==> config.mk <==
export PLATFORM = asap7
export DESIGN_NAME = spi_xfer_arb
export DESIGN_NICKNAME = d
export VERILOG_FILES = /design/src/rtl/spi_xfer_arb.sv
export SDC_FILE = /design/constraint.sdc
export NUM_CORES = 1
export LEC_CHECK = 0
export ABC_CLOCK_PERIOD_IN_PS = 330
export BUFFER_PORTS_ARGS = -buffer_cell BUFx3_ASAP7_75t_R
export CORE_AREA = 1 1 9.4 9.6
export CORNER = TC
export DETAILED_ROUTE_END_ITERATION = 7
export DIE_AREA = 0 0 10.4 10.6
export PLACE_DENSITY = 0.88
export SLEW_MARGIN = 20
export SYNTH_ARGS = -nofsm -noshare
export SYNTH_HDL_FRONTEND = slang
export SYNTH_SLANG_ARGS = --single-unit
==> constraint.sdc <==
# times in ps, capacitances in fF
create_clock -name pclk -period 330 [get_ports pclk]
set_input_delay 0 -clock pclk [delete_from_list [all_inputs] [get_ports pclk]]
set_output_delay 0 -clock pclk [all_outputs]
set_load 0.5 [all_outputs]
==> src/rtl/spi_xfer_arb.sv <==
// spi_xfer_arb: round-robin arbiter that sequences the byte transfers of four requesters through one SPI engine
module spi_xfer_arb #(
    parameter int TIMEOUT_CYC = 4096
) (
    input  logic        pclk,
    input  logic        prst,
    input  logic [3:0]  req,
    input  logic [31:0] tx_data,
    input  logic [3:0]  tx_last,
    output logic [3:0]  gnt,
    output logic        tx_take,
    output logic [7:0]  rx_data,
    output logic        rx_valid,
    output logic        done,
    output logic        err,
    output logic        busy,
    output logic        eng_cmd,
    output logic        eng_wr,
    output logic        eng_rd,
    output logic [7:0]  eng_din,
    input  logic [7:0]  eng_dout,
    input  logic        eng_irq
);
    typedef enum logic [2:0] {IDLE, SEL, LOAD, WAIT, READ, DESEL} state_t;
    state_t      state;
    logic [1:0]  idx;
    logic [1:0]  last_w;
    logic [1:0]  win;
    logic [15:0] cnt;
    logic        last;
    logic        abort;
    // scan downward so the nearest requester after last_w is the final assignment
    always_comb begin
        win = last_w;
        for (int k = 4; k >= 1; k--)
            if (req[last_w + 2'(k)]) win = last_w + 2'(k);
    end
    always_ff @(posedge pclk or negedge prst) begin
        if (!prst) begin
            state    <= IDLE;
            gnt      <= '0;
            idx      <= '0;
            last_w   <= 2'd3;
            cnt      <= '0;
            last     <= 1'b0;
            abort    <= 1'b0;
            rx_data  <= '0;
            rx_valid <= 1'b0;
            done     <= 1'b0;
            err      <= 1'b0;
        end else begin
            rx_valid <= 1'b0;
            done     <= 1'b0;
            err      <= 1'b0;
            case (state)
                IDLE: if (|req) begin
                    gnt    <= 4'b0001 << win;
                    idx    <= win;
                    last_w <= win;
                    state  <= SEL;
                end
                SEL: begin
                    abort <= 1'b0;
                    state <= LOAD;
                end
                LOAD: begin
                    last  <= tx_last[idx];
                    cnt   <= '0;
                    state <= WAIT;
                end
                WAIT: begin
                    cnt <= (cnt == 16'hFFFF) ? cnt : cnt + 16'd1;
                    if (eng_irq) state <= READ;
                    else if (cnt == 16'(TIMEOUT_CYC - 1)) begin
                        abort <= 1'b1;
                        state <= DESEL;
                    end
                end
                READ: begin
                    rx_data  <= eng_dout;
                    rx_valid <= 1'b1;
                    state    <= last ? DESEL : LOAD;
                end
                DESEL: begin
                    gnt   <= '0;
                    done  <= !abort;
                    err   <= abort;
                    state <= IDLE;
                end
                default: state <= IDLE;
            endcase
        end
    end
    assign busy    = state != IDLE;
    assign eng_cmd = state == SEL || state == DESEL;
    assign eng_wr  = state == LOAD;
    assign eng_rd  = state == READ;
    assign tx_take = state == LOAD;
    assign eng_din = state == SEL ? {4'b0000, gnt} : eng_wr ? tx_data[{idx, 3'b000} +: 8] : 8'h00;
endmodule
; Word level (Yosys, flattened, before mapping)
; Cells that the tools add are included.
[word_totals]
input_bits = 51
regBits = 40
[op_classes]
mux = 28
eq_ne = 12
reduce_logical = 13
shifts = 2
magnitude_cmp = 4
addsub = 4
[op_table]
columns = op, n
row1 = $pmux 16 s2, 1
row2 = $shiftx 32x6->8, 1
row3 = $add 16x1->16 const B, 1
row4 = $eq 16x12->1 const B, 1
row5 = $eq 16x16->1 const B, 1
row6 = $mux 16, 1
row7 = $mux 8, 2
row8 = $pmux 3 s5, 1
row9 = $lt 2x3->1 const B, 4
row10 = $mux 3, 4
row11 = $mux 1, 9
row12 = $bmux 1 s2, 4
row13 = $ne 2x2->1 const B, 4
row14 = $pmux 4 s2, 1
row15 = $reduce_and 2->1, 4
row16 = $eq 3x2->1 const B, 2
row17 = $eq 3x3->1 const B, 2
row18 = $mux 2, 3
row19 = $reduce_bool 2->1, 3
row20 = $add 2x2->2 const B, 2
row21 = $mux 4, 1
row22 = $reduce_or 4->1, 1
row23 = $shl 1x2->4 const A, 1
row24 = $eq 3x1->1 const B, 1
row25 = other kinds (8), 8

; Logic depth before layout (Yosys ltp)
; Gate-level depths: netlist of run 1.
[logic_depth]
ltp_word = 9
depth_mapped = 7
mapped_depth_nobuf = 5

; Worst setup path before layout of run 1
; No wires, ideal clock.
[synth_timing]
kind = flip-flop to flip-flop
startpoint = register cnt[0]
endpoint = register cnt[8]
t_required_ps = 311.2
synth_period_minus_slack_ps = 291.6
setup_ps = 18.8
path_stages_with_launch = 6
path_slack_ps = 38.4
arrival_ps = 272.9
path_cell_list = DFFASRHQNx1 OR4x2 OR4x1 OR3x1 XOR2x2 AND2x2
[synth_via]
elab_chain_cells = 3
[synth_lines]
columns = item, line_no
row1 = from (decl), 29  ; logic [15:0] cnt;
row2 = from (signal assigned), 72  ; cnt <= (cnt == 16'hFFFF) ? cnt : cnt + 16'd1;
row3 = $add 16x1->16 / $eq 16x16->1 (equally long branches), 72
row4 = $mux 16 / $ne 2x2->1 (equally long branches), --
row5 = $pmux 16 s2 / $reduce_and 2->1 (equally long branches), --
; Several ways; a longest one is shown, not always the timed one. The select of a mux whose other input is x is not followed.
; A chain may end at the register's enable or synchronous reset.

; Worst setup path after layout of run 1
[layout_timing]
startpoint = register idx[0]
endpoint = output port eng_din[5]
[layout_via]
elab_chain_cells = 3
[layout_lines]
columns = item, line_no
row1 = from (decl), 26  ; logic [1:0] idx;
row2 = from (signal assigned), 58  ; idx <= win;
row3 = $shiftx 32x6->8, 99  ; assign eng_din = state == SEL ? {4'b0000, gnt} : eng_wr ? tx_data[{idx, 3'b000} +: 8] : 8'h00;
row4 = $mux 8 (2 in a row), 99
row5 = to (decl), 20  ; output logic [7:0] eng_din,
; Every way passes these cells.

==> results.ini, run 1 <==
[synthesis]
synth.most_common_cell = DFFASRHQNx1
yosys-top-cells-area = DFFASRHQNx1, AO21x1, AND2x2
ys_dominant_reg_cell = DFFASRHQNx1
mappedNetlistArea_um2 = 35.9
syn_area_per_cell_um2 = 0.130
synth.distinct_cells = 27
number_of_flip_flops_and_latches_in_the_synthesized_netlist = 40
fraction_of_synthesis_flops_using_an_asynchronous_set_or_reset_pin = 1.00
yosys-top-cells-count = DFFASRHQNx1, AO21x1, INVx1
seq_area_frac_synth = 0.422
post_synth_top_area_share = 0.422
synthesis.yosys.warnings = 1
synthCells = 276
synth.largest_area_cell = DFFASRHQNx1

[final_layout]
multi_input_comb_area_um2 = 18.2
n_diodes = 0
final_cells = 491
post-route-util = 0.703
drive_above_1_share = 0.455
finalInstanceArea_um2 = 49.2
fillerInstances = 361
register_area_um2 = 15.2
post_layout_net_count = 479
areaGrowthSynthToFinish_pct = 37.1

[timing]
rsz0062_at_grt = false
timing.max_slew.rel_slack = 0.440
hold-worst-slack_ps = 0.0629
report.final.slew_viol_count = 0
finalHoldViolations = 0
fin_skew_ps = 4.94
tightestPinTransition_ps = 179
timing.final.crit_share = 0.932
achievable-frequency_mhz = 3250
tns_setup_ps = 0
final-setup-viol-count = 0
setup_slack_ps = 22.4
layout_min_cycle_time_ps = 308

[detailed_routing]
detailedRoute.firstIterationViolations = 73
drt_drc_violations_left = 0
dr.pass1.iters = 3
drt-total-wl_um = 771
routed_wire_length_per_instance_um = 1.57
post_drt_via_cell_ratio = 6.21
route.antenna.remaining_nets = 0
route.vias.total = 3047
m4_wirelength_um = 119
dr_wl_m3_um = 376
wl_m2_um = 250

[cts]
htree_num_levels = 2
tritoncts_num_sinks = 40
cts-buffers-inserted = 5
cts_tree = done
clock-root-buffer = BUFx2
cts-root-to-sink-buffers = 2
clk_transition_reported_paths_ps = 38
clk-insertion-delay-late_ps = 55

[floorplanning]
die_y_um = 10.6
ios = 79
die_area_um2 = 110
initial_core_util = 0.513
fp.coreArea_um2 = 70.1
floorplan.die.width_um = 10.4
num_rows = 31

[pwr]
clkPwrFrac = 0.109
power.density_mw_per_mm2 = 14900
post-layout-total-power_uw = 735
intPower_uw = 455
p_sw_uw = 280
swShare = 0.381
leakagePower_nw = 37.9
combinational_power_share = 0.595
seq_power_share = 0.296
worst_ir_drop_vdd_v = 0.00414

[flow_run]
maxCapViolCount = 0

[placement]
gpl.final_weighted_congestion = 0.589
preCtsSetupSlack_ps = 37.6
placed_cells = 447
dpl.hpwl_um = 568
place_area_um2 = 45.7
numPortBuffers = 78

[critical_path]
path_max_fanout = 11
worstSetupPathType = flop to output pin
critPathMaxStageDelay_ps = 89
critical_path.endpoint_type = output pin
critical-path-top-cell-by-count = BUFx3
critPathLaunchType = flop
cp_max_delay_cell = DFFASRHQNx1
critPathArrivalTime_ps = 308
worst-endpoint-required_ps = 330
worstPathCellList = BUFx3 > AND2x2 > AO21x1 > OR2x2 > OA211x2 > BUFx3

[hold_path]
worst_hold_path_type = input pin to asynchronous set/reset pin

[grt]
grt_max_degree = 41
wire_length_of_the_first_global_routing_pass_mm = 1.30
grt_pass1_vias = 2873
gr-total-overflow = 0
grtUsageTotal = 0.0883

[status]
status = completed

power groups by stage:
stage | clock network, mW | registers, mW | logic (mW)
final | 0.0801 | 0.217 | 0.438
after global routing | 0.0841 | 0.220 | 0.460
after CTS | 0.0803 | 0.223 | 0.414
after detailed placement | 0 | 0.227 | 0.392
after global placement | 0 | 0.226 | 0.388
after floorplan | 0 | 0.209 | 0.306
area by class of cell:
class                      count  area share
inverter                      37      0.0335
timing repair buffer         118       0.202
tap                           62      0.0367
clock inverter                 2     0.00326
tie                           40      0.0355
sequential                    40       0.308
clock buffer                   6      0.0115
multi-input combinational    186       0.370
layer usage:
| metal | GRT usage | vias to the layer above | part of all wire |
|---|---|---|---|
| M1 | - | 1201 | - |
| M2 | 0.180 | 1589 | 0.32 |
| M3 | 0.177 | 234 | 0.49 |
| M4 | 0.0490 | 23 | 0.15 |
| M5 | 0.0281 | 0 | 0.031 |
| M6 | 0 | 0 | 0 |
| M7 | 0 | - | 0 |
path summary, 6_finish.rpt:
kind                             from          to  slack (ps)  depth (start not counted)
min                              prst      cnt[5]        0.06                          3
min in group pclk          tx_last[1]        last           3                          4
min reg2reg                     abort       abort          59                          1
max                            idx[0]  eng_din[5]          22                          6
max in group asynchronous        prst   last_w[1]         246                          3
max reg2reg                    cnt[2]      cnt[8]          27                          5
placed cells by master (no fill, tap or decap), types with 2 or more instances in the layout:
cell / instances
DFFASRHQNx1: 40
NAND2x1: 16
INVx2: 2
OR4x1: 7
NOR2x1: 10
AND3x2: 2
AO22x1: 2
NOR3x1: 2
AND2x2: 25
BUFx2: 36
XOR2x2: 4
OR3x1: 9
AOI21x1: 5
OA211x2: 10
TIEHIx1: 40
OA21x2: 10
AO21x1: 37
OR2x2: 13
AO32x1: 6
BUFx3: 86
OAI21x1: 7
INVx1: 35
AND3x1: 14
OR4x2: 3
kinds of logic after synthesis:
group / share of synthesized area
xor+xnor: 0.0179
simple gates: 0.263
buf+inv: 0.0698
compound gates: 0.226
flops: 0.422
other cells: 0.00122
critical path, delay by kind of cell (launching register included):
kind	cells	cell delay [ps]
buffers and inverters	2	59
AOI/OAI and AO/OA	2	56
and+or+nand+nor	2	48
DFF	1	89
repair_timing:
item                                    in CTS  in global routing
hold buffers                                31                  0
endpoints found under the setup margin       6                  8
gates cloned                                 0                  0
hold endpoints to repair                    54                  0
gates resized for setup                      1                  0
setup buffers                                0                  5
registers in the layout, indices dropped and copies added (netlist names):
signal	count
gnt	4
abort	1
rx_valid	1
last	1
state	3
last_w	2
done	1
idx	2
err	1
cnt	16
rx_data	8
(Power assumes the default switching activity.)
==> run 2, diff against run 1 <==
CORE_AREA = 1 1 8.1 11.1   (was 1 1 9.4 9.6)
DIE_AREA = 0 0 9.1 12.1   (was 0 0 10.4 10.6)
PLACE_DENSITY = 0.89   (was 0.88)
SLEW_MARGIN = default   (was 20)
==> results.ini, run 2 (synthesized netlist as in run 1, its figures left out) <==
[status]
status = completed

[timing]
rsz0062_at_grt = false
fin_skew_ps = 6.37  ; +1.43 ps
final-setup-viol-count = 0  ; unchanged
tightestPinTransition_ps = 191  ; +12.0 ps
achievable-frequency_mhz = 3160  ; -2.7%
tns_setup_ps = 0  ; unchanged
timing.max_slew.rel_slack = 0.402  ; -0.0374
timing.final.crit_share = 0.958  ; +0.0261
layout_min_cycle_time_ps = 316  ; +8.60 ps
finalHoldViolations = 0  ; unchanged
report.final.slew_viol_count = 0  ; unchanged

[critical_path]
critPathLaunchType = flop
reg2reg_depth = 5  ; unchanged
critical_path.endpoint_type = output pin
worst-endpoint-required_ps = 330  ; about the same
worstSetupPathType = flop to output pin
timing.rr.start = cnt[2]
r2r_end = cnt[8]
critPathArrivalTime_ps = 316  ; +9 ps
path_max_fanout = 12  ; +1
regToRegSetupSlack_ps = 29  ; +2 ps

[final_layout]
post_layout_net_count = 486  ; +1.5%
n_diodes = 0  ; unchanged
drive_above_1_share = 0.463  ; +0.00876
layout.cells.most_common = BUFx3
biggestRegsByFlops = cnt: 16 flops, rx_data: 8 flops, gnt: 4 flops
areaGrowthSynthToFinish_pct = 39.2
largest_register_ffs = 16  ; unchanged
largest_register = cnt
finalInstanceArea_um2 = 50.0  ; +1.5%
leading_cell_types_in_the_layout_fill_and_taps_excluded = BUFx3, DFFASRHQNx1, TIEHIx1, BUFx2, AO21x1
multi_input_comb_area_um2 = 18.2  ; unchanged
fillerInstances = 385  ; +6.6%
register_area_um2 = 15.2  ; unchanged
post-route-util = 0.707  ; +0.00464

[floorplanning]
num_rows = 37  ; +19%
floorplan.die.width_um = 9.10  ; -13%
ios = 79  ; unchanged
die_y_um = 12.1  ; +14%
fp.coreArea_um2 = 70.7  ; +0.87%
die_area_um2 = 110  ; -0.12%
initial_core_util = 0.508  ; -0.00444

[cts]
cts-buffers-inserted = 5  ; unchanged
cts-root-to-sink-buffers = 2  ; unchanged
clock-root-buffer = BUFx2
cts_tree = done
clk-insertion-delay-late_ps = 58  ; +3 ps
clk_transition_reported_paths_ps = 43  ; +4 ps
tritoncts_num_sinks = 40  ; unchanged
htree_num_levels = 2  ; unchanged

[placement]
gpl.final_weighted_congestion = 0.540  ; -8.2%
place_area_um2 = 46.2  ; +0.96%
numPortBuffers = 78  ; unchanged
dpl.hpwl_um = 591  ; +4.0%

[hold_path]
hp-start = req[1]
worst_hold_path_type = input pin to flop
hold_depth = 5
timing.hold.worst_endpoint = gnt[1]

[pwr]
leakagePower_nw = 38.2  ; +0.87%
power.density_mw_per_mm2 = 14700  ; -1.7%
worst_ir_drop_vdd_v = 0.00353  ; -15%

[detailed_routing]
wl_m2_um = 235  ; -6.0%
dr.pass1.iters = 3  ; unchanged
m4_wirelength_um = 100  ; -16%
dr_wl_m3_um = 411  ; +9.3%
drt-total-wl_um = 773  ; +0.26%
route.antenna.remaining_nets = 0  ; unchanged
detailedRoute.firstIterationViolations = 32  ; -56%
routed_wire_length_per_instance_um = 1.52  ; -3.5%
route.vias.total = 2957  ; -3.0%
drt_drc_violations_left = 0  ; unchanged
post_drt_via_cell_ratio = 5.80  ; -6.6%

[grt]
gr-total-overflow = 0  ; unchanged
grt_pass1_vias = 2975  ; +3.6%
grt_max_degree = 41  ; unchanged
wire_length_of_the_first_global_routing_pass_mm = 1.28  ; -1.5%
grtUsageTotal = 0.0907  ; +0.00238

[flow_run]
maxCapViolCount = 0  ; unchanged

[run 2: cell count changes in the layout (fill, tap and decap cells not counted), sizes merged]
cell	previous run	this run
BUF	124	130
INV	39	40
[run 2: layout make-up]
type,instances,area share
flip-flops and latches,40,0.303
tie cells,40,0.0350
clock buffers,5,0.00729
repair buffers,125,0.209
multi-input cells,186,0.364
inverters,37,0.0330
clock inverters,3,0.00554
well taps,74,0.0432
[run 2: worst max path at each step]
stage / depth (start not counted) / from / slack (ps) / end
floorplan: 5 / cnt[0] / 38 / cnt[8]
global placement: 5 / cnt[2] / 41 / cnt[15]
detailed placement: 5 / cnt[2] / 39 / cnt[8]
CTS: 6 / idx[0] / 3 / eng_din[0]
global route: 5 / state[2] / 2 / eng_din[4]
finish: 5 / state[2] / 14 / eng_din[4]
[run 2: routing by layer]
layer  GRT usage  vias to the layer above  part of all wire
M7             0                        -                 0
M6             0                        0                 0
M5        0.0293                        0             0.032
M4        0.0564                       31              0.13
M3         0.197                      168              0.53
M2         0.160                     1543              0.30
M1             -                     1215                 -
[run 2: report_power, final]
group	switching (mW)	internal [mW]	leakage [nW]
clock	0.0521	0.0204	0.674
combinational	0.194	0.258	31.2
sequential	0.0382	0.172	6.27
total	0.284	0.450	38.2
[run 2: through the flow]
step,cells,hold WS (ps),setup WS (ps),power [mW]
floorplan,315,-26.7,38.4,0.515
global placement,460,20.7,41.3,0.619
detailed placement,460,21.0,39.2,0.625
CTS,500,0.310,2.73,0.717
global route,510,1.27,2.13,0.764
finish,510,4.22,13.8,0.734
[run 2: worst max-delay path, cell delays in order, from the launching register on]
cell and delay, ps:
DFFASRHQNx1 90, INVx2 30, OR3x1 24, INVx1 35
OA211x2 57, BUFx3 19
[run 2: repair_timing]
action | in CTS | in global routing
hold buffers | 32 | 3
resized for setup | 1 | 0
setup endpoints to repair | 8 | 8
endpoints found under the hold margin | 55 | 6
setup buffers | 0 | 7
